--- src/rtl/dmx_spi_pkg.sv ---
// Shared types and constants for the DMX SPI receive path.
package dmx_spi_pkg;

  // Bits in one {param, value} frame; control_FSM relies on the same figure.
  localparam int unsigned FRAME_BITS = 16;

  typedef enum logic [1:0] {IDLE, SHIFT, CHECK} spi_rx_state_t;

endpackage

--- src/rtl/spi_frame_rx_sync_edge.sv ---
// Multi-flop synchroniser with registered-edge detection on the synchronised level.
module sync_edge #(
  parameter int unsigned SYNC_STAGES = 2,
  parameter logic        RESET_VAL   = 1'b0
) (
  input  logic clk,
  input  logic rst,
  input  logic din,
  output logic level,
  output logic rise,
  output logic fall
);

  logic [SYNC_STAGES-1:0] chain;
  logic                   prev;

  // Shift the async input through the synchroniser and keep one delayed copy for edges.
  always_ff @(posedge clk or posedge rst) begin
    if (rst) begin
      chain <= {SYNC_STAGES{RESET_VAL}};
      prev  <= RESET_VAL;
    end else begin
      chain <= {chain[SYNC_STAGES-2:0], din};
      prev  <= chain[SYNC_STAGES-1];
    end
  end

  assign level = chain[SYNC_STAGES-1];
  assign rise  = level & ~prev;
  assign fall  = ~level & prev;

endmodule

--- src/rtl/spi_frame_rx.sv ---
// SPI frame receiver: synchronises sck/sdi/load, assembles a {param, value} frame,
// validates its length and holds it for a valid/ready consumer.
module spi_frame_rx
  import dmx_spi_pkg::*;
#(
  parameter int unsigned SYNC_STAGES = 2,
  parameter int unsigned BYTE_W      = FRAME_BITS / 2
) (
  input  logic              sysclk,
  input  logic              reset,
  input  logic              sck,
  input  logic              sdi,
  input  logic              load,
  input  logic              frame_ready,
  output logic              frame_valid,
  output logic [BYTE_W-1:0] param_out,
  output logic [BYTE_W-1:0] value_out,
  output logic              frame_err,
  output logic              overrun
);

  localparam int unsigned NBITS = 2 * BYTE_W;
  localparam int unsigned CW    = $clog2(NBITS + 2);
  localparam logic [CW-1:0] CNT_FULL = CW'(NBITS);
  localparam logic [CW-1:0] CNT_SAT  = CW'(NBITS + 1);

  spi_rx_state_t    state, state_nxt;
  logic [NBITS-1:0] shreg;
  logic [CW-1:0]    cnt;

  logic sck_rise, load_rise, load_fall, sdi_s, sdi_a;
  logic clr, shift_en, capture, drop, bad;

  sync_edge #(.SYNC_STAGES(SYNC_STAGES), .RESET_VAL(1'b0)) u_sck (
    .clk(sysclk), .rst(reset), .din(sck), .level(), .rise(sck_rise), .fall()
  );

  // load synchroniser resets high: a load already high at reset release gives no
  // rising edge, so a frame in progress is never joined midway.
  sync_edge #(.SYNC_STAGES(SYNC_STAGES), .RESET_VAL(1'b1)) u_load (
    .clk(sysclk), .rst(reset), .din(load), .level(), .rise(load_rise), .fall(load_fall)
  );

  sync_edge #(.SYNC_STAGES(SYNC_STAGES), .RESET_VAL(1'b0)) u_sdi (
    .clk(sysclk), .rst(reset), .din(sdi), .level(sdi_s), .rise(), .fall()
  );

  // State register plus sdi alignment flop matching the sck edge detector delay.
  always_ff @(posedge sysclk or posedge reset) begin
    if (reset) begin
      state <= IDLE;
      sdi_a <= 1'b0;
    end else begin
      state <= state_nxt;
      sdi_a <= sdi_s;
    end
  end

  // Next-state and per-cycle control strobes.
  always_comb begin
    state_nxt = state;
    clr       = 1'b0;
    shift_en  = 1'b0;
    capture   = 1'b0;
    drop      = 1'b0;
    bad       = 1'b0;
    case (state)
      IDLE: begin
        if (load_rise) begin
          clr       = 1'b1;
          state_nxt = SHIFT;
        end
      end
      SHIFT: begin
        if (load_fall) state_nxt = CHECK;
        else if (sck_rise) shift_en = 1'b1;
      end
      CHECK: begin
        state_nxt = IDLE;
        if (cnt == CNT_FULL) begin
          if (!frame_valid || frame_ready) capture = 1'b1;
          else drop = 1'b1;
        end else begin
          bad = 1'b1;
        end
      end
      default: state_nxt = IDLE;
    endcase
  end

  // Shift register and saturating bit counter.
  always_ff @(posedge sysclk or posedge reset) begin
    if (reset) begin
      shreg <= '0;
      cnt   <= '0;
    end else if (clr) begin
      shreg <= '0;
      cnt   <= '0;
    end else if (shift_en) begin
      shreg <= {shreg[NBITS-2:0], sdi_a};
      cnt   <= (cnt == CNT_SAT) ? cnt : cnt + 1'b1;
    end
  end

  // Holding register with valid/ready handshake and error/overrun pulses.
  always_ff @(posedge sysclk or posedge reset) begin
    if (reset) begin
      frame_valid <= 1'b0;
      param_out   <= '0;
      value_out   <= '0;
      frame_err   <= 1'b0;
      overrun     <= 1'b0;
    end else begin
      frame_err <= bad;
      overrun   <= drop;
      if (capture) begin
        frame_valid <= 1'b1;
        param_out   <= shreg[NBITS-1:BYTE_W];
        value_out   <= shreg[BYTE_W-1:0];
      end else if (frame_valid && frame_ready) begin
        frame_valid <= 1'b0;
      end
    end
  end

endmodule

--- config.mk ---
export PLATFORM = ihp-sg13g2
export DESIGN_NAME = spi_frame_rx
export DESIGN_NICKNAME = d
export VERILOG_FILES = /design/src/rtl/dmx_spi_pkg.sv /design/src/rtl/spi_frame_rx_sync_edge.sv /design/src/rtl/spi_frame_rx.sv
export SDC_FILE = /design/constraint.sdc
export NUM_CORES = 1
export LEC_CHECK = 0
export ABC_AREA = 1
export BUFFER_PORTS_ARGS = -buffer_cell sg13g2_buf_2
export CAP_MARGIN = 20
export CORE_UTILIZATION = 61
export DETAILED_ROUTE_END_ITERATION = 10
export PLACE_DENSITY = 0.84
export SYNTH_ARGS = -nofsm -noshare
export SYNTH_HDL_FRONTEND = slang
export SYNTH_SLANG_ARGS = --single-unit
--- constraint.sdc ---
create_clock -name sysclk -period 2 [get_ports sysclk]
set_input_delay 0.2 -clock sysclk [delete_from_list [all_inputs] [get_ports sysclk]]
set_output_delay 0.2 -clock sysclk [all_outputs]
set_load 0.05 [all_outputs]
--- ihp-sg13g2_excerpts/config.mk ---
# From ihp-sg13g2/config.mk (excerpt)
# A value set with ?= is a default, which the design's own settings replace.
export DONT_USE_CELLS += \
sg13g2_lgcp_1 \
sg13g2_sighold \
sg13g2_slgcp_1 \
sg13g2_dfrbp_2
export IO_PLACER_V ?= Metal2
export IO_PLACER_H ?= Metal3
export MIN_ROUTING_LAYER    ?= Metal2
export MAX_ROUTING_LAYER    ?= Metal5
--- ihp-sg13g2_excerpts/tech.lef ---
# From ihp-sg13g2/lef/sg13g2_tech.lef (excerpt)
LAYER Metal2
  TYPE ROUTING ;
  DIRECTION VERTICAL ;
  PITCH 0.48 ;
  WIDTH 0.20 ;
END Metal2
LAYER Metal3
  TYPE ROUTING ;
  DIRECTION HORIZONTAL ;
  PITCH 0.42 ;
  WIDTH 0.20 ;
END Metal3
LAYER Metal4
  TYPE ROUTING ;
  DIRECTION VERTICAL ;
  PITCH 0.48 ;
  WIDTH 0.20 ;
END Metal4
LAYER Metal5
  TYPE ROUTING ;
  DIRECTION HORIZONTAL ;
  PITCH 0.42 ;
  WIDTH 0.20 ;
END Metal5
# From ihp-sg13g2/lef/sg13g2_stdcell.lef (excerpt)
SITE CoreSite
  CLASS CORE ;
  SIZE 0.48 BY 3.78 ;
END CoreSite
--- ihp-sg13g2_excerpts/setRC.tcl ---
# From ihp-sg13g2/setRC.tcl (excerpt)
# Resistance in kohm and capacitance in pF, per um of wire. Final timing uses extracted values instead.
set_layer_rc -layer Metal2 -resistance 2.53519E-03 -capacitance 1.69121E-04
set_layer_rc -layer Metal3 -resistance 1.54329E-03 -capacitance 1.82832E-04
set_layer_rc -layer Metal4 -resistance 6.31424E-04 -capacitance 1.66454E-04
set_layer_rc -layer Metal5 -resistance 6.84051E-04 -capacitance 8.57431E-05
set_wire_rc -signal -resistance 2.07259E-03 -capacitance 1.73072E-04
set_wire_rc -clock -resistance 2.48603E-03 -capacitance 1.44812E-04
--- ihp-sg13g2_excerpts/cells.lib ---
/* An excerpt, not the whole library; the values are those that the flow read. It holds, for a
   selection of cell families, the type with the most total area after synthesis of the first run.
   Some cells of the worst setup path after layout of the first run are included. Some of that
   path's arcs have their delay table, with only the index points near the path's slews and loads.
   The other tables are samples, cut to their first index points. Other cells, attributes and tables
   are omitted. */
/* ihp-sg13g2/lib/sg13g2_stdcell_typ_1p20V_25C.lib */
library (sg13g2_stdcell_typ_1p20V_25C) {
  delay_model : table_lookup;
  capacitive_load_unit (1,pf);
  leakage_power_unit : "1pW";
  time_unit : "1ns";
  voltage_unit : "1V";
  nom_temperature : 25;
  nom_voltage : 1.2;
  operating_conditions (sg13g2_stdcell_typ_1p20V_25C) {
    process : 1;
    temperature : 25;
    voltage : 1.2;
  }
  lu_table_template (TIMING_DELAY_7x7ds1) {
    variable_1 : input_net_transition;
    variable_2 : total_output_net_capacitance;
  }
  power_lut_template (passive_POWER_7x1ds1) {
    variable_1 : input_transition_time;
  }
  cell (sg13g2_buf_1) {
    area : 7.2576;
    pin (X) {
      direction : "output";
      function : "A";
      timing () {
        related_pin : "A";
        timing_sense : positive_unate;
        timing_type : combinational;
        cell_rise (TIMING_DELAY_7x7ds1) {
          index_1 ("0.0186, 0.0966, 0.174");
          index_2 ("0.0234, 0.039, 0.0648");
          values ( \
            "0.115315, 0.158891, 0.230819", \
            "0.149228, 0.192875, 0.26469", \
            "0.170779, 0.214343, 0.286279" \
          );
        }
      }
    }
    pin (A) {
      direction : "input";
      capacitance : 0.00226339;
      rise_capacitance : 0.00229273;
      fall_capacitance : 0.00223405;
    }
  }
  cell (sg13g2_dfrbpq_1) {
    area : 48.9888;
    cell_leakage_power : 510.516;
    pin (Q) {
      direction : "output";
      function : "IQ";
      timing () {
        related_pin : "CLK";
        timing_sense : non_unate;
        timing_type : rising_edge;
        cell_fall (TIMING_DELAY_7x7ds1) {
          index_1 ("0.0186, 0.0966");
          index_2 ("0.0234, 0.039");
          values ( \
            "0.209118, 0.243731", \
            "0.246853, 0.281603" \
          );
        }
      }
    }
    pin (CLK) {
      direction : "input";
      capacitance : 0.00276968;
      rise_capacitance : 0.00296935;
      fall_capacitance : 0.00253673;
      internal_power () {
        rise_power (passive_POWER_7x1ds1) {
          index_1 ("0.0186, 0.0966, 0.174");
          values ( \
            "0.0110468, 0.0106605, 0.0106869" \
          );
        }
      }
    }
    pin (D) {
      direction : "input";
      capacitance : 0.00141962;
      rise_capacitance : 0.00140953;
      fall_capacitance : 0.00142972;
    }
    pin (RESET_B) {
      direction : "input";
      capacitance : 0.00508666;
      rise_capacitance : 0.00509659;
      fall_capacitance : 0.00507838;
    }
    ff (IQ,IQN) {
      clear : "RESET_B'";
      clocked_on : "CLK";
      next_state : "D";
    }
  }
  cell (sg13g2_inv_2) {
    area : 7.2576;
    pin (Y) {
      direction : "output";
      function : "!(A)";
      timing () {
        related_pin : "A";
        timing_sense : negative_unate;
        timing_type : combinational;
        cell_rise (TIMING_DELAY_7x7ds1) {
          index_1 ("0.0186, 0.0966, 0.174");
          index_2 ("0.001, 0.0468, 0.078");
          values ( \
            "0.0178818, 0.0843021, 0.127549", \
            "0.0336635, 0.126716, 0.171697", \
            "0.0413265, 0.160105, 0.210484" \
          );
        }
      }
    }
    pin (A) {
      direction : "input";
      capacitance : 0.00567488;
      rise_capacitance : 0.0057764;
      fall_capacitance : 0.00557335;
    }
  }
  cell (sg13g2_nand2_1) {
    area : 7.2576;
    cell_leakage_power : 81.2456;
    pin (Y) {
      direction : "output";
      function : "!(A*B)";
      timing () {
        related_pin : "A";
        timing_sense : negative_unate;
        timing_type : combinational;
        cell_fall (TIMING_DELAY_7x7ds1) {
          index_1 ("0.0186, 0.0966");
          index_2 ("0.001, 0.0234");
          values ( \
            "0.0301493, 0.124142", \
            "0.0529312, 0.165599" \
          );
        }
      }
    }
    pin (A) {
      direction : "input";
      capacitance : 0.00288593;
      rise_capacitance : 0.00292764;
      fall_capacitance : 0.00284422;
    }
    pin (B) {
      direction : "input";
      capacitance : 0.00297812;
      rise_capacitance : 0.00309603;
      fall_capacitance : 0.0028602;
    }
  }
  cell (sg13g2_nor2_2) {
    area : 10.8864;
    pin (Y) {
      direction : "output";
      function : "!(A+B)";
      timing () {
        related_pin : "B";
        timing_sense : negative_unate;
        timing_type : combinational;
        cell_rise (TIMING_DELAY_7x7ds1) {
          index_1 ("0.0186, 0.0966");
          index_2 ("0.001, 0.0234, 0.039");
          values ( \
            "0.0310609, 0.0993172, 0.144975", \
            "0.0515849, 0.133242, 0.179925" \
          );
        }
      }
    }
    pin (A) {
      direction : "input";
      capacitance : 0.00580332;
      rise_capacitance : 0.0057576;
      fall_capacitance : 0.00584904;
    }
    pin (B) {
      direction : "input";
      capacitance : 0.00560432;
      rise_capacitance : 0.00575112;
      fall_capacitance : 0.00545751;
    }
  }
  cell (sg13g2_nor3_1) {
    area : 9.072;
    cell_leakage_power : 95.0841;
    pin (Y) {
      direction : "output";
      function : "!(A+B+C)";
    }
    pin (A) {
      direction : "input";
      capacitance : 0.00301098;
      rise_capacitance : 0.00297013;
      fall_capacitance : 0.00305182;
    }
    pin (B) {
      direction : "input";
      capacitance : 0.00302226;
      rise_capacitance : 0.00301265;
      fall_capacitance : 0.00303188;
    }
    pin (C) {
      direction : "input";
      capacitance : 0.00289876;
      rise_capacitance : 0.00297618;
      fall_capacitance : 0.00282134;
    }
  }
}
---- Word-level counts from Yosys, hierarchy flattened ----
Index checks and enable logic that the tools add are counted.
storage, ports and cells
  register bits ........................... 51
  input port bits ......................... 6
  output and inout port bits .............. 19
  word-level logic and storage cells ...... 59
cells by class
  $add $sub $neg .......................... 1
  eq/ne operators ......................... 7
  muxes and demuxes ....................... 23
  bitwise gates (word level) .............. 6
  reduce and logical (&&, ||, !) cells .... 8
operators by type and width
  operator               number
  $mux W16               2
  $mux W1                15
  $mux W5                3
  $eq A5 B5 Y1 const B   2
  $ne A2 B2 Y1 const B   3
  $add A5 B1 Y5 const B  1
  $mux W2                2
  $pmux W2 S2            1
  $reduce_and A2 Y1      2
  $reduce_bool A2 Y1     2
  $and A1 B1 Y1          3
  $not A1 Y1             3
  $eq A2 B1 Y1 const B   1
  $eq A2 B2 Y1 const B   1
  $logic_not A2 Y1       1
  $logic_and A1 B1 Y1    1
  $logic_not A1 Y1       1
  $logic_or A1 B1 Y1     1

---- Logic depth before layout (Yosys ltp) ----
Gate-level depths: netlist of the first run.
  depth in word-level cells ............... 7
  mapped depth ............................ 9
  mapped depth without buffers ............ 8

---- Modules after synthesis ----
From an unflattened synthesis of the first run, not the netlist that was laid out.
unflattened totals
  cells, all modules ...................... 211
  area, all modules ....................... 3,879.2 um^2
modules (own cells, without submodules)
  module                  instances  cells each  area each (um^2)  seq. area each (um^2)
  spi_frame_rx            1          186         3,304.0           2,106.5
  sync_edge at u_sck ...  2          8           188.7             147.0
  sync_edge at u_load     1          9           197.8             147.0

---- Worst setup path before layout of the first run ----
Ideal clock, no wire load.
  kind .................................... register to register
  from .................................... reg cnt[1]
  to ...................................... reg param_out[7]
  arrival ................................. 0.855 ns
  data required time ...................... 1.879 ns
  path slack .............................. 1.024 ns
  cell stages (with the launch flop) ...... 10
  buffers on the path ..................... 1
  cells stage by stage .................... dfrbpq_1 -> inv_2 -> nand2_1 -> nor2_2 -> nand2_2 -> nor2_2 -> nand2_2 -> buf_4 -> nand2_1 -> nand2_1
on the way
  word-level cells in the longest chain between the ends .. 3
ends and longest elaborated chain
  element                   line                 source
  start: declaration        spi_frame_rx.sv:29   logic [CW-1:0] cnt;
  start signal: assignment  spi_frame_rx.sv:101  cnt <= (cnt == CNT_SAT) ? cnt : cnt + 1'b1;
  $eq A5 B5 Y1              spi_frame_rx.sv:80   if (cnt == CNT_FULL) begin
  $mux W1                   spi_frame_rx.sv:80
  $mux W1                   spi_frame_rx.sv:67   case (state)
  end signal: assignment    spi_frame_rx.sv:118  param_out <= shreg[NBITS-1:BYTE_W];
  end: declaration          spi_frame_rx.sv:16   output logic [BYTE_W-1:0] param_out,
Every way passes these cells.
A chain may end at the register's enable or synchronous reset.

---- Worst setup path after layout of the first run ----
  from .................................... reg cnt[1]
  to ...................................... reg param_out[6]
The elaborated chain is that of the path after synthesis.

---- Cells and area after synthesis of the first run, for the excerpt's cell types ----
cells by type
  library cell      number  area of all instances (um^2)
  dfrbpq_1          51      2,498.4
  nand2_1           53      384.7
  nor3_1            11      99.8
  buf_1             3       21.8
  inv_2             3       21.8
  nor2_2            2       21.8
  other types (13)  87      754.8
  total             210     3,803.0

---- Cell delays on the worst setup path of the routed design of the first run ----
Extracted parasitics: loads include the wires, and delays are computed at the effective capacitance, not at the whole load.
launch
  kind .................................... register to register
  launch clock arrival .................... 0.2216 ns
arc by arc
  library cell  timing arc  edge in and out  wire delay to the input (ns)  slew at the input (ns)  fanout  load capacitance (pF)  arc delay (ns)
  dfrbpq_1      CLK->Q      rise->fall       0.0000                        0.0448                  6       0.0313                 0.2390
  inv_2         A->Y        fall->rise       0.0004                        0.1013                  1       0.0043                 0.0409
  nand2_1       A->Y        rise->fall       0.0001                        0.0315                  1       0.0066                 0.0583
  nor2_2        A->Y        fall->rise       0.0000                        0.0513                  3       0.0144                 0.0911
  nand2_2       A->Y        rise->fall       0.0001                        0.0806                  2       0.0134                 0.0759
  nor2_2        B->Y        fall->rise       0.0002                        0.0593                  3       0.0126                 0.0808
  buf_1         A->X        rise->rise       0.0001                        0.0762                  8       0.0310                 0.1614
  buf_1         A->X        rise->rise       0.0004                        0.1322                  8       0.0302                 0.1778
  nand3_1       A->Y        rise->fall       0.0003                        0.1291                  1       0.0049                 0.1031
  nand2_1       B->Y        fall->rise       0.0000                        0.0800                  1       0.0018                 0.0495
at the end point
  arrival ................................. 1.3010 ns
  data required time ...................... 2.1095 ns
  path slack .............................. 0.8086 ns

==> reports/summary.txt, run 1 <==
IO Count - 25
Ys Warns - 1
DRT Wirelength - 5320 um
Synth Net Count - 216
Antenna Nets Post-Route - 0
Setup-failing EPs final - 0
drt pass-1 iters - 4
reg-to-reg endpoint - param_out[6]
internal reg-to-reg setup slack - 0.81 ns
Die W - 114 um
fin nets - 263
Syn Area/Cell - 18.1 um^2
maxcap violations - 0
DR vias/cell - 5.74
DR vias - 1493
max-fanout violation count - 0
Cell Area, Synth - 3800 um^2
post-route setup TNS - 0 ns
TAP cells - 0
floorplan core area - 5910 um^2
hold wc startpoint - sdi
grt total ovfl - 0
DIE HEIGHT - 114 um
# diodes - 0
Leak Pwr - 0.124 uW
Worst Path Max Fanout - 8
post-CTS sizing - 0
Critical R2R Launch - cnt[1]
post-place setup slack - 0.823 ns
wire per inst - 20.4 um
outcome - completed
period utilisation layout - 0.596
Mapped Cells - 210
min-delay worst type - in -> reg
post-CTS setup buffer count - 0
register area - 2500 um^2
Slew headroom - 0.879
post-synth top area share - 0.657
initial antenna violation count - 0
Num CTS Buffers - 9
Cells on Worst Hold Path - 1
Most used DFF post-synth - dfrbpq_1
hold slack final - 0.0603 ns
R2R depth - 9
hpwl dp - 4070 um
most common cell in the netlist - nand2_1
Slew Viols, Final - 0
unrepaired setup endpoints after global routing - false
fillcell total - 270
pin count of the biggest net entering global routing - 9
post-synthesis register bit count - 51
Peak VDD IR - 3.33 mV
fin util - 0.719
commonest cells in the netlist - nand2_1 (53), dfrbpq_1 (51), nand3_1 (28)
CTS Hold Bufs - 0
Worst Hold End - u_sdi.chain[0]
area added between synthesis and finish - 11.8%
I/O Buffers - 24
Power Density - 465 nW/um^2
crit path DAT - 1.30 ns
area of the multi-input gates - 1130 um^2
Fin. Hold Viols - 0
sequential share of the synthesized area - 0.657
Slew @ Worst Pin - 0.304 ns
DR DRC count - 0
synth top area cells - dfrbpq_1 (66%), nand2_1 (10%), nand3_1 (6.7%)
Worst-path clk slew - 0.05 ns
WP data required - 2.11 ns
die footprint - 13000 um^2
CTS Root Cell - buf_4
fraction of layout cells with a size suffix above 1 - 0.158
global-route wire length before repair - 8980 um
worst clock skew - 0.00451 ns
post-synth cell types - 19
CTS H-tree lvls - 3
initial core utilization - 0.643
endpoint class of the critical path - register
GRT Total Usage - 0.0627
CP Launch Type - register
Final WS setup - 0.809 ns
CTS tree - built
vias in the first global route - 1540
Clock Latency Late Sink - 0.23 ns
CP Class - reg -> reg
# clock sinks - 51
Max Freq - 0.839 GHz
row count - 20
min Tclk post-route - 1.19 ns
DR iter-0 viols - 69
Clock Path Buffers - 2
GP Congestion - 0.455
most area-hungry cell type in the Yosys netlist - dfrbpq_1
[per-stage QoR]
step / instances / cell area, um^2 / total power (uW)
after floorplan: 210 / 3800 / 1580
after global routing: 260 / 4250 / 2060
after detailed placement: 246 / 4100 / 1620
after global placement: 246 / 4100 / 1620
final: 260 / 4250 / 1980
after CTS: 260 / 4250 / 2000
[flip-flops by register name (all words and copies together) (netlist names)]
signal	count
param_out	8
u_sck.prev	1
u_sdi.chain	2
shreg	16
u_sck.chain	2
value_out	8
state	2
frame_valid	1
u_load.chain	2
overrun	1
cnt	5
u_load.prev	1
frame_err	1
sdi_a	1
[per-layer routing]
metal,GRT usage,wire length (um),up-vias
Metal2,0.165,2810,650
Metal5,0,0,-
Metal3,0.0944,2380,27
Metal1,-,-,816
Metal4,0,130,0
[cells by family (layout without fill, tap and decap cells)]
family / after synthesis / count (layout) / synth area share
simple gates: 112 / 112 / 0.240
flops: 51 / 51 / 0.657
buf+inv: 27 / 77 / 0.0468
compound gates: 19 / 19 / 0.0520
xor+xnor: 1 / 1 / 0.00382
[area by class of cell]
cell class,instances,share of cell area
Clock buffer,9,0.0307
Clock inverter,5,0.00640
Inverter,20,0.0269
Multi-Input combinational cell,132,0.265
Sequential cell,51,0.587
Timing Repair Buffer,43,0.0836
[cells in the final DEF, fill, tap and decap left out]
| master | netlist | final |
|---|---|---|
| nand2b_1 | 1 | 1 |
| nor2b_1 | 2 | 2 |
| nor3_1 | 11 | 11 |
| nand2_2 | 3 | 3 |
| dfrbpq_1 | 51 | 51 |
| inv_2 | 3 | 3 |
| buf_2 | 3 | 24 |
| nand2_1 | 53 | 53 |
| nand4_1 | 2 | 2 |
| inv_1 | 17 | 22 |
| buf_1 | 3 | 19 |
| xor2_1 | 1 | 1 |
| nand3_1 | 28 | 28 |
| nor2_1 | 10 | 10 |
| nor2_2 | 2 | 2 |
| a21oi_1 | 3 | 3 |
| buf_4 | 1 | 9 |
| o21ai_1 | 9 | 9 |
| a21o_1 | 7 | 7 |
[critical path, cell delays in order, from the launching register on]
cell and delay, ns:
dfrbpq_1 0.24, inv_2 0.04, nand2_1 0.06, nor2_2 0.09, nand2_2 0.08, nor2_2 0.08
buf_1 0.16, buf_1 0.18, nand3_1 0.10, nand2_1 0.05
[report_power, final]
| part | internal [uW] | switching (uW) |
|---|---|---|
| sequential | 1440 | 35.1 |
| clock | 173 | 203 |
| combinational | 44.3 | 84.8 |
| total | 1660 | 323 |
[how the worst max path moves through the flow]
stage          startpoint           end  slack (ns)  cells past startpoint
2_1_floorplan       reset        cnt[0]        0.70                      1
3_3_place_gp       cnt[1]  param_out[6]        0.83                      9
3_5_place_dp       cnt[1]  param_out[2]        0.82                     10
4_1_cts            cnt[1]  param_out[6]        0.80                      9
5_1_grt          state[0]        cnt[4]        0.65                      8
6_report           cnt[1]  param_out[6]        0.81                      9
No activity file was read; power rests on OpenSTA's default activity.
==> run 2: changes to the inputs <==
Settings changed: CORE_UTILIZATION 61 to 51, PLACE_DENSITY 0.84 to 0.75.
Clock period 2 ns to 1.05 ns, I/O delays scaled along.
==> run 2 against run 1 <==
- sequential share of layout area down 4.3 points
- cell area up 8.2%
- total power up 95%
- sequential power up 90%
- register-to-register slack worse by 0.76 ns
- die area up 13%
- critical path type unchanged
- largest power group unchanged
- highest routed layer unchanged
==> reports/summary.txt, run 2 (synthesis gave the netlist of run 1 again) <==
most frequent cells in the layout - dfrbpq_1 (47), buf_2 (30), nand2_1 (29)
endpoint class of the critical path - register
largest reg by FF count - shreg
CTS H-tree lvls - 3 (unchanged)
grt total ovfl - 0 (unchanged)
register area - 2510 um^2 (+0.29%)
CP Launch Type - register
worst clock skew - 0.00488 ns (+0.000369 ns)
Max Freq - 1.00 GHz (+19%)
unrepaired setup endpoints after global routing - true
fin nets - 283 (+7.6%)
initial antenna violation count - 0 (unchanged)
period utilisation layout - 0.951 (+0.355)
worst path cell trace - inv_4 > nand2_2 > nor2_2 > nand2_2 > nor2_2 > nand2_2 > buf_8 > nand2_2 > nand2_2
max-fanout violation count - 0 (unchanged)
Placed Instances - 254 (+3.3%)
CP Class - reg -> reg
GP Congestion - 0.456 (+0.24%)
Setup-failing EPs final - 0 (unchanged)
area added between synthesis and finish - 21.0%
fillcell total - 350 (+30%)
min-delay worst type - in -> reg
I/O Buffers - 24 (unchanged)
maxcap violations - 0 (unchanged)
placed inst area - 4180 um^2 (+2.1%)
Top delay family on crit path - simple AND/OR/NAND/NOR gates
IO Count - 25 (unchanged)
post-place setup slack - 0.00574 ns (-0.817 ns)
Tot Pwr - 3860 uW (+95%)
crit-path max cell delay - 0.21 ns (-0.03 ns)
CP max-delay cell - dfrbpq_2
internal reg-to-reg setup slack - 0.05 ns (-0.76 ns)
Non-Filler Instances - 280 (+7.7%)
commonest non-fill, non-tap cell in the layout - dfrbpq_1
Final WS setup - 0.0519 ns (-0.757 ns)
WP data required - 1.17 ns (-0.94 ns)
global-route wire length before repair - 9040 um (+0.72%)
initial core utilization - 0.532 (-0.111)
GRT Total Usage - 0.0556 (-0.00709)
CTS Root Cell - buf_4
Slew headroom - 0.902 (+0.0234)
most frequent CP cell - nand2_2
WP buf/inv - 2 (-1)
Worst Path Max Fanout - 8 (unchanged)
floorplan core area - 7150 um^2 (+21%)
Antenna Nets Post-Route - 0 (unchanged)
fraction of layout cells with a size suffix above 1 - 0.293 (+0.135)
hpwl dp - 4170 um (+2.4%)
Peak VDD IR - 9.05 mV (+170%)
DR DRC count - 0 (unchanged)
Fin. Hold Viols - 0 (unchanged)
Largest regs - shreg: 16 flops, param_out: 8 flops, value_out: 8 flops
Worst-path clk slew - 0.05 ns (about the same)
hold slack final - 0.149 ns (+0.0888 ns)
DR vias - 1560 (+4.5%)
row count - 22 (+10%)
TAP cells - 0 (unchanged)
Clock Latency Late Sink - 0.23 ns (about the same)
DR vias/cell - 5.57 (-3.0%)
pin count of the biggest net entering global routing - 9 (unchanged)
crit path DAT - 1.11 ns (-0.19 ns)
# clock sinks - 51 (unchanged)
vias in the first global route - 1561 (+1.4%)
Power Density - 838 nW/um^2 (+80%)
CTS tree - built
Leak Pwr - 0.186 uW (+50%)
# diodes - 0 (unchanged)
outcome - completed
max FFs per register - 16 (unchanged)
Num CTS Buffers - 9 (unchanged)
die footprint - 14700 um^2 (+13%)
drt pass-1 iters - 4 (unchanged)
Clock Path Buffers - 2 (unchanged)
area of the multi-input gates - 1220 um^2 (+8.4%)
DIE HEIGHT - 121 um (+6.5%)
DR iter-0 viols - 55 (-20%)
Design Area, Final - 4600 um^2 (+8.2%)
wire per inst - 20.1 um (-1.9%)
min Tclk post-route - 0.998 ns (-0.193 ns)
Die W - 121 um (+6.5%)
Slew @ Worst Pin - 0.245 ns (-0.0587 ns)
Slew Viols, Final - 0 (unchanged)
DRT Wirelength - 5620 um (+5.7%)
## run 2: routing by layer
layer   vias up  routed length (um)  GRT usage
Metal4        0                 214    0.00129
Metal5        -                   0          0
Metal3       44                2530     0.0888
Metal2      654                2870      0.138
Metal1      862                   -          -
## run 2: cell type report
cell class	instances	area share
Sequential cell	51	0.544
Clock inverter	5	0.00591
Clock buffer	9	0.0284
Timing Repair Buffer	63	0.129
Inverter	20	0.0268
Multi-Input combinational cell	132	0.265
## run 2: final timing paths
kind                                start             end  cells past startpoint
setup reg to reg                   cnt[2]    param_out[6]                      9
min in group asynchronous           reset        shreg[5]                      3
hold / removal                frame_ready     frame_valid                      3
setup / recovery                   cnt[2]    param_out[6]                      9
max in group asynchronous           reset    value_out[5]                      4
hold reg to reg            u_sck.chain[0]  u_sck.chain[1]                      0
## run 2: report_power, final
part | switching (uW) | internal (uW)
clock network | 400 | 330
registers | 56.5 | 2750
logic | 190 | 131
total | 647 | 3210
## run 2: what timing repair did
| action | in CTS | in global routing |
|---|---|---|
| hold buffers | 3 | 0 |
| pin swaps | 2 | 5 |
| resized for setup | 2 | 39 |
| endpoints found under the hold margin | 3 | 0 |
| endpoints found under the setup margin | 14 | 37 |
| setup buffers | 2 | 7 |
## run 2: worst register-to-register path, stage delays in order (launching register included)
cell and delay (ns):
dfrbpq_2 0.21, inv_4 0.03, nand2_2 0.05, nor2_2 0.08, nand2_2 0.07, nor2_2 0.12
nand2_2 0.13, buf_8 0.12, nand2_2 0.03, nand2_2 0.04
## run 2: through the flow
| stage | utilization | TNS, ns |
|---|---|---|
| floorplan | - | 0 |
| global placement | 0.585 | 0 |
| detailed placement | 0.585 | 0 |
| CTS | 0.617 | 0 |
| global route | 0.644 | -0.533 |
| finish | 0.644 | 0 |
==> run 3: changes to the inputs <==
Settings changed: CAP_MARGIN 20 to 30, CORE_UTILIZATION 51 to 56, PLACE_DENSITY 0.75 to 0.78.
Clock period 1.05 ns to 1 ns, I/O delays scaled along.
==> run 3 against run 2 <==
- maximum frequency is 1.7% higher
- wire length increased by 9.2%
- sequential power up 5%
- register-to-register slack got worse by 0.03 ns
- flip-flop and latch count unchanged
- cell area about the same
- critical path type unchanged
- largest power group unchanged
- highest routed layer unchanged
==> reports/summary.txt, run 3 (synthesis gave the netlist of run 1 again) <==
Max Freq - 1.02 GHz (+1.7%)
fillcell total - 300 (-14%)
fin nets - 284 (+0.35%)
hold slack final - 0.130 ns (-0.0187 ns)
Slew headroom - 0.922 (+0.0202)
DR vias/cell - 5.69 (+2.1%)
vias in the first global route - 1629 (+4.4%)
Worst-path clk slew - 0.05 ns (about the same)
die footprint - 13800 um^2 (-6.4%)
Clock Path Buffers - 2 (unchanged)
endpoint class of the critical path - register
drt pass-1 iters - 4 (unchanged)
CP Launch Type - register
row count - 21 (-4.5%)
Leak Pwr - 0.147 uW (-21%)
max-fanout violation count - 0 (unchanged)
Sw Ratio - 0.178 (+0.0105)
IO Count - 25 (unchanged)
largest reg by FF count - shreg
GRT Total Usage - 0.0649 (+0.00926)
grt total ovfl - 0 (unchanged)
I/O Buffers - 24 (unchanged)
Design Area, Final - 4600 um^2 (about the same)
placed inst area - 4190 um^2 (+0.22%)
crit-path max cell delay - 0.20 ns (about the same)
period utilisation layout - 0.981 (+0.0305)
DR iter-0 viols - 101 (+84%)
maxcap violations - 0 (unchanged)
CTS tree - built
Worst Path Max Fanout - 8 (unchanged)
min Tclk post-route - 0.981 ns (-0.0170 ns)
DR DRC count - 0 (unchanged)
most frequent cells in the layout - dfrbpq_1 (48), nand2_1 (37), buf_2 (30)
Largest regs - shreg: 16 flops, param_out: 8 flops, value_out: 8 flops
max FFs per register - 16 (unchanged)
WL Metal3 - 2460 um (-2.9%)
floorplan core area - 6520 um^2 (-8.8%)
clock power share - 0.192 (+0.003)
global-route wire length before repair - 10100 um (+12%)
Clock Latency Late Sink - 0.23 ns (about the same)
Metal2 WL - 3550 um (+24%)
Power Density - 891 nW/um^2 (+6.4%)
DR vias - 1598 (+2.4%)
pin count of the biggest net entering global routing - 9 (unchanged)
DIE HEIGHT - 117 um (-3.3%)
WP data required - 1.12 ns (-0.05 ns)
CTS Root Cell - buf_4
Tot Pwr - 4100 uW (+6.4%)
Peak VDD IR - 9.28 mV (+2.6%)
WL Metal4 - 126 um (-41%)
Antenna Nets Post-Route - 0 (unchanged)
DRT Wirelength - 6130 um (+9.2%)
unrepaired setup endpoints after global routing - true
commonest non-fill, non-tap cell in the layout - dfrbpq_1
# clock sinks - 51 (unchanged)
CTS H-tree lvls - 3 (unchanged)
outcome - completed
Slew Viols, Final - 0 (unchanged)
Num CTS Buffers - 9 (unchanged)
crit path DAT - 1.10 ns (about the same)
hpwl dp - 4300 um (+3.0%)
# diodes - 0 (unchanged)
Setup-failing EPs final - 0 (unchanged)
area added between synthesis and finish - 21.1% (about the same)
sw power - 732 uW (+13%)
CP Class - reg -> reg
worst clock skew - 0.00419 ns (-0.000689 ns)
most frequent CP cell - nand2_2
fraction of layout cells with a size suffix above 1 - 0.281 (-0.0117)
Int Power - 3370 uW (+5.1%)
wire per inst - 21.8 um (+8.8%)
initial core utilization - 0.584 (+0.0514)
initial antenna violation count - 0 (unchanged)
GP Congestion - 0.458 (+0.39%)
Die W - 117 um (-3.3%)
Slew @ Worst Pin - 0.195 ns (-0.0507 ns)
worst path cell trace - inv_2 > nand2_1 > nor2_2 > nand2_2 > nor2_2 > nand2_2 > buf_8 > nand2_2 > nand2_1
Comb pwr share - 0.093 (+0.010)
CP max-delay cell - dfrbpq_1
min-delay worst type - in -> async
TAP cells - 0 (unchanged)
Fin. Hold Viols - 0 (unchanged)
sequential power share - 0.715 (-0.012)
## run 3: cell count changes in the layout (fill, tap and decap cells not counted), sizes merged
cell	previous run	this run
buf	69	70
## run 3: stage by stage
step           instances  TNS [ns]  worst slack (ns)  utilization
6_report             281         0            0.0189        0.707
5_1_grt              281    -0.739           -0.0484        0.707
4_1_cts              277  -0.00173          -0.00173        0.685
3_5_place_dp         255   -0.0338           -0.0104        0.643
3_3_place_gp         255         0            0.0194        0.643
2_1_floorplan        210         0            0.0239            -
## run 3: cell type report
type | count | area (um^2) | share of cell area
Inverter | 20 | 125 | 0.0272
Sequential cell | 51 | 2500 | 0.544
Clock inverter | 5 | 27.2 | 0.00591
Timing Repair Buffer | 64 | 608 | 0.132
Clock buffer | 9 | 131 | 0.0284
Multi-Input combinational cell | 132 | 1210 | 0.263
## run 3: power by group through the flow
stage          clock [uW]  combinational (uW)  sequential [uW]
2_1_floorplan           0                 188             2970
3_3_place_gp            0                 294             2960
3_5_place_dp            0                 304             2970
4_1_cts               799                 332             2920
5_1_grt               884                 432             2930
6_report              787                 382             2930
## run 3: timing repair
item / CTS / global route
pin swaps: 2 / 5
resized for setup: 7 / 30
setup buffers: 5 / 4
hold buffers: 3 / 0
setup endpoints to repair: 14 / 38
endpoints found under the hold margin: 3 / 0
## run 3: metal layers
layer	part of all wire	vias to the layer above	GRT usage
Metal5	0	-	0
Metal4	0.021	0	0
Metal3	0.40	23	0.0914
Metal2	0.58	709	0.180
Metal1	-	866	-
## run 3: worst max-delay path, delay by kind of cell, from the launching register on
family | cells | cell delay (ns)
AND/OR/NAND/NOR | 7 | 0.51
flip-flops | 1 | 0.20
buffers and inverters | 2 | 0.16
## run 3: path summary, 6_finish.rpt
| path | start | to | slack (ns) | cells after the start |
|---|---|---|---|---|
| max reg2reg | cnt[1] | param_out[6] | 0.02 | 9 |
| max | cnt[1] | param_out[6] | 0.02 | 9 |
| min in group sysclk | frame_ready | frame_valid | 0.14 | 3 |
| min reg2reg | u_load.chain[0] | u_load.chain[1] | 0.20 | 0 |
| min | reset | shreg[1] | 0.13 | 2 |
| max in group asynchronous | reset | param_out[3] | 0.53 | 4 |
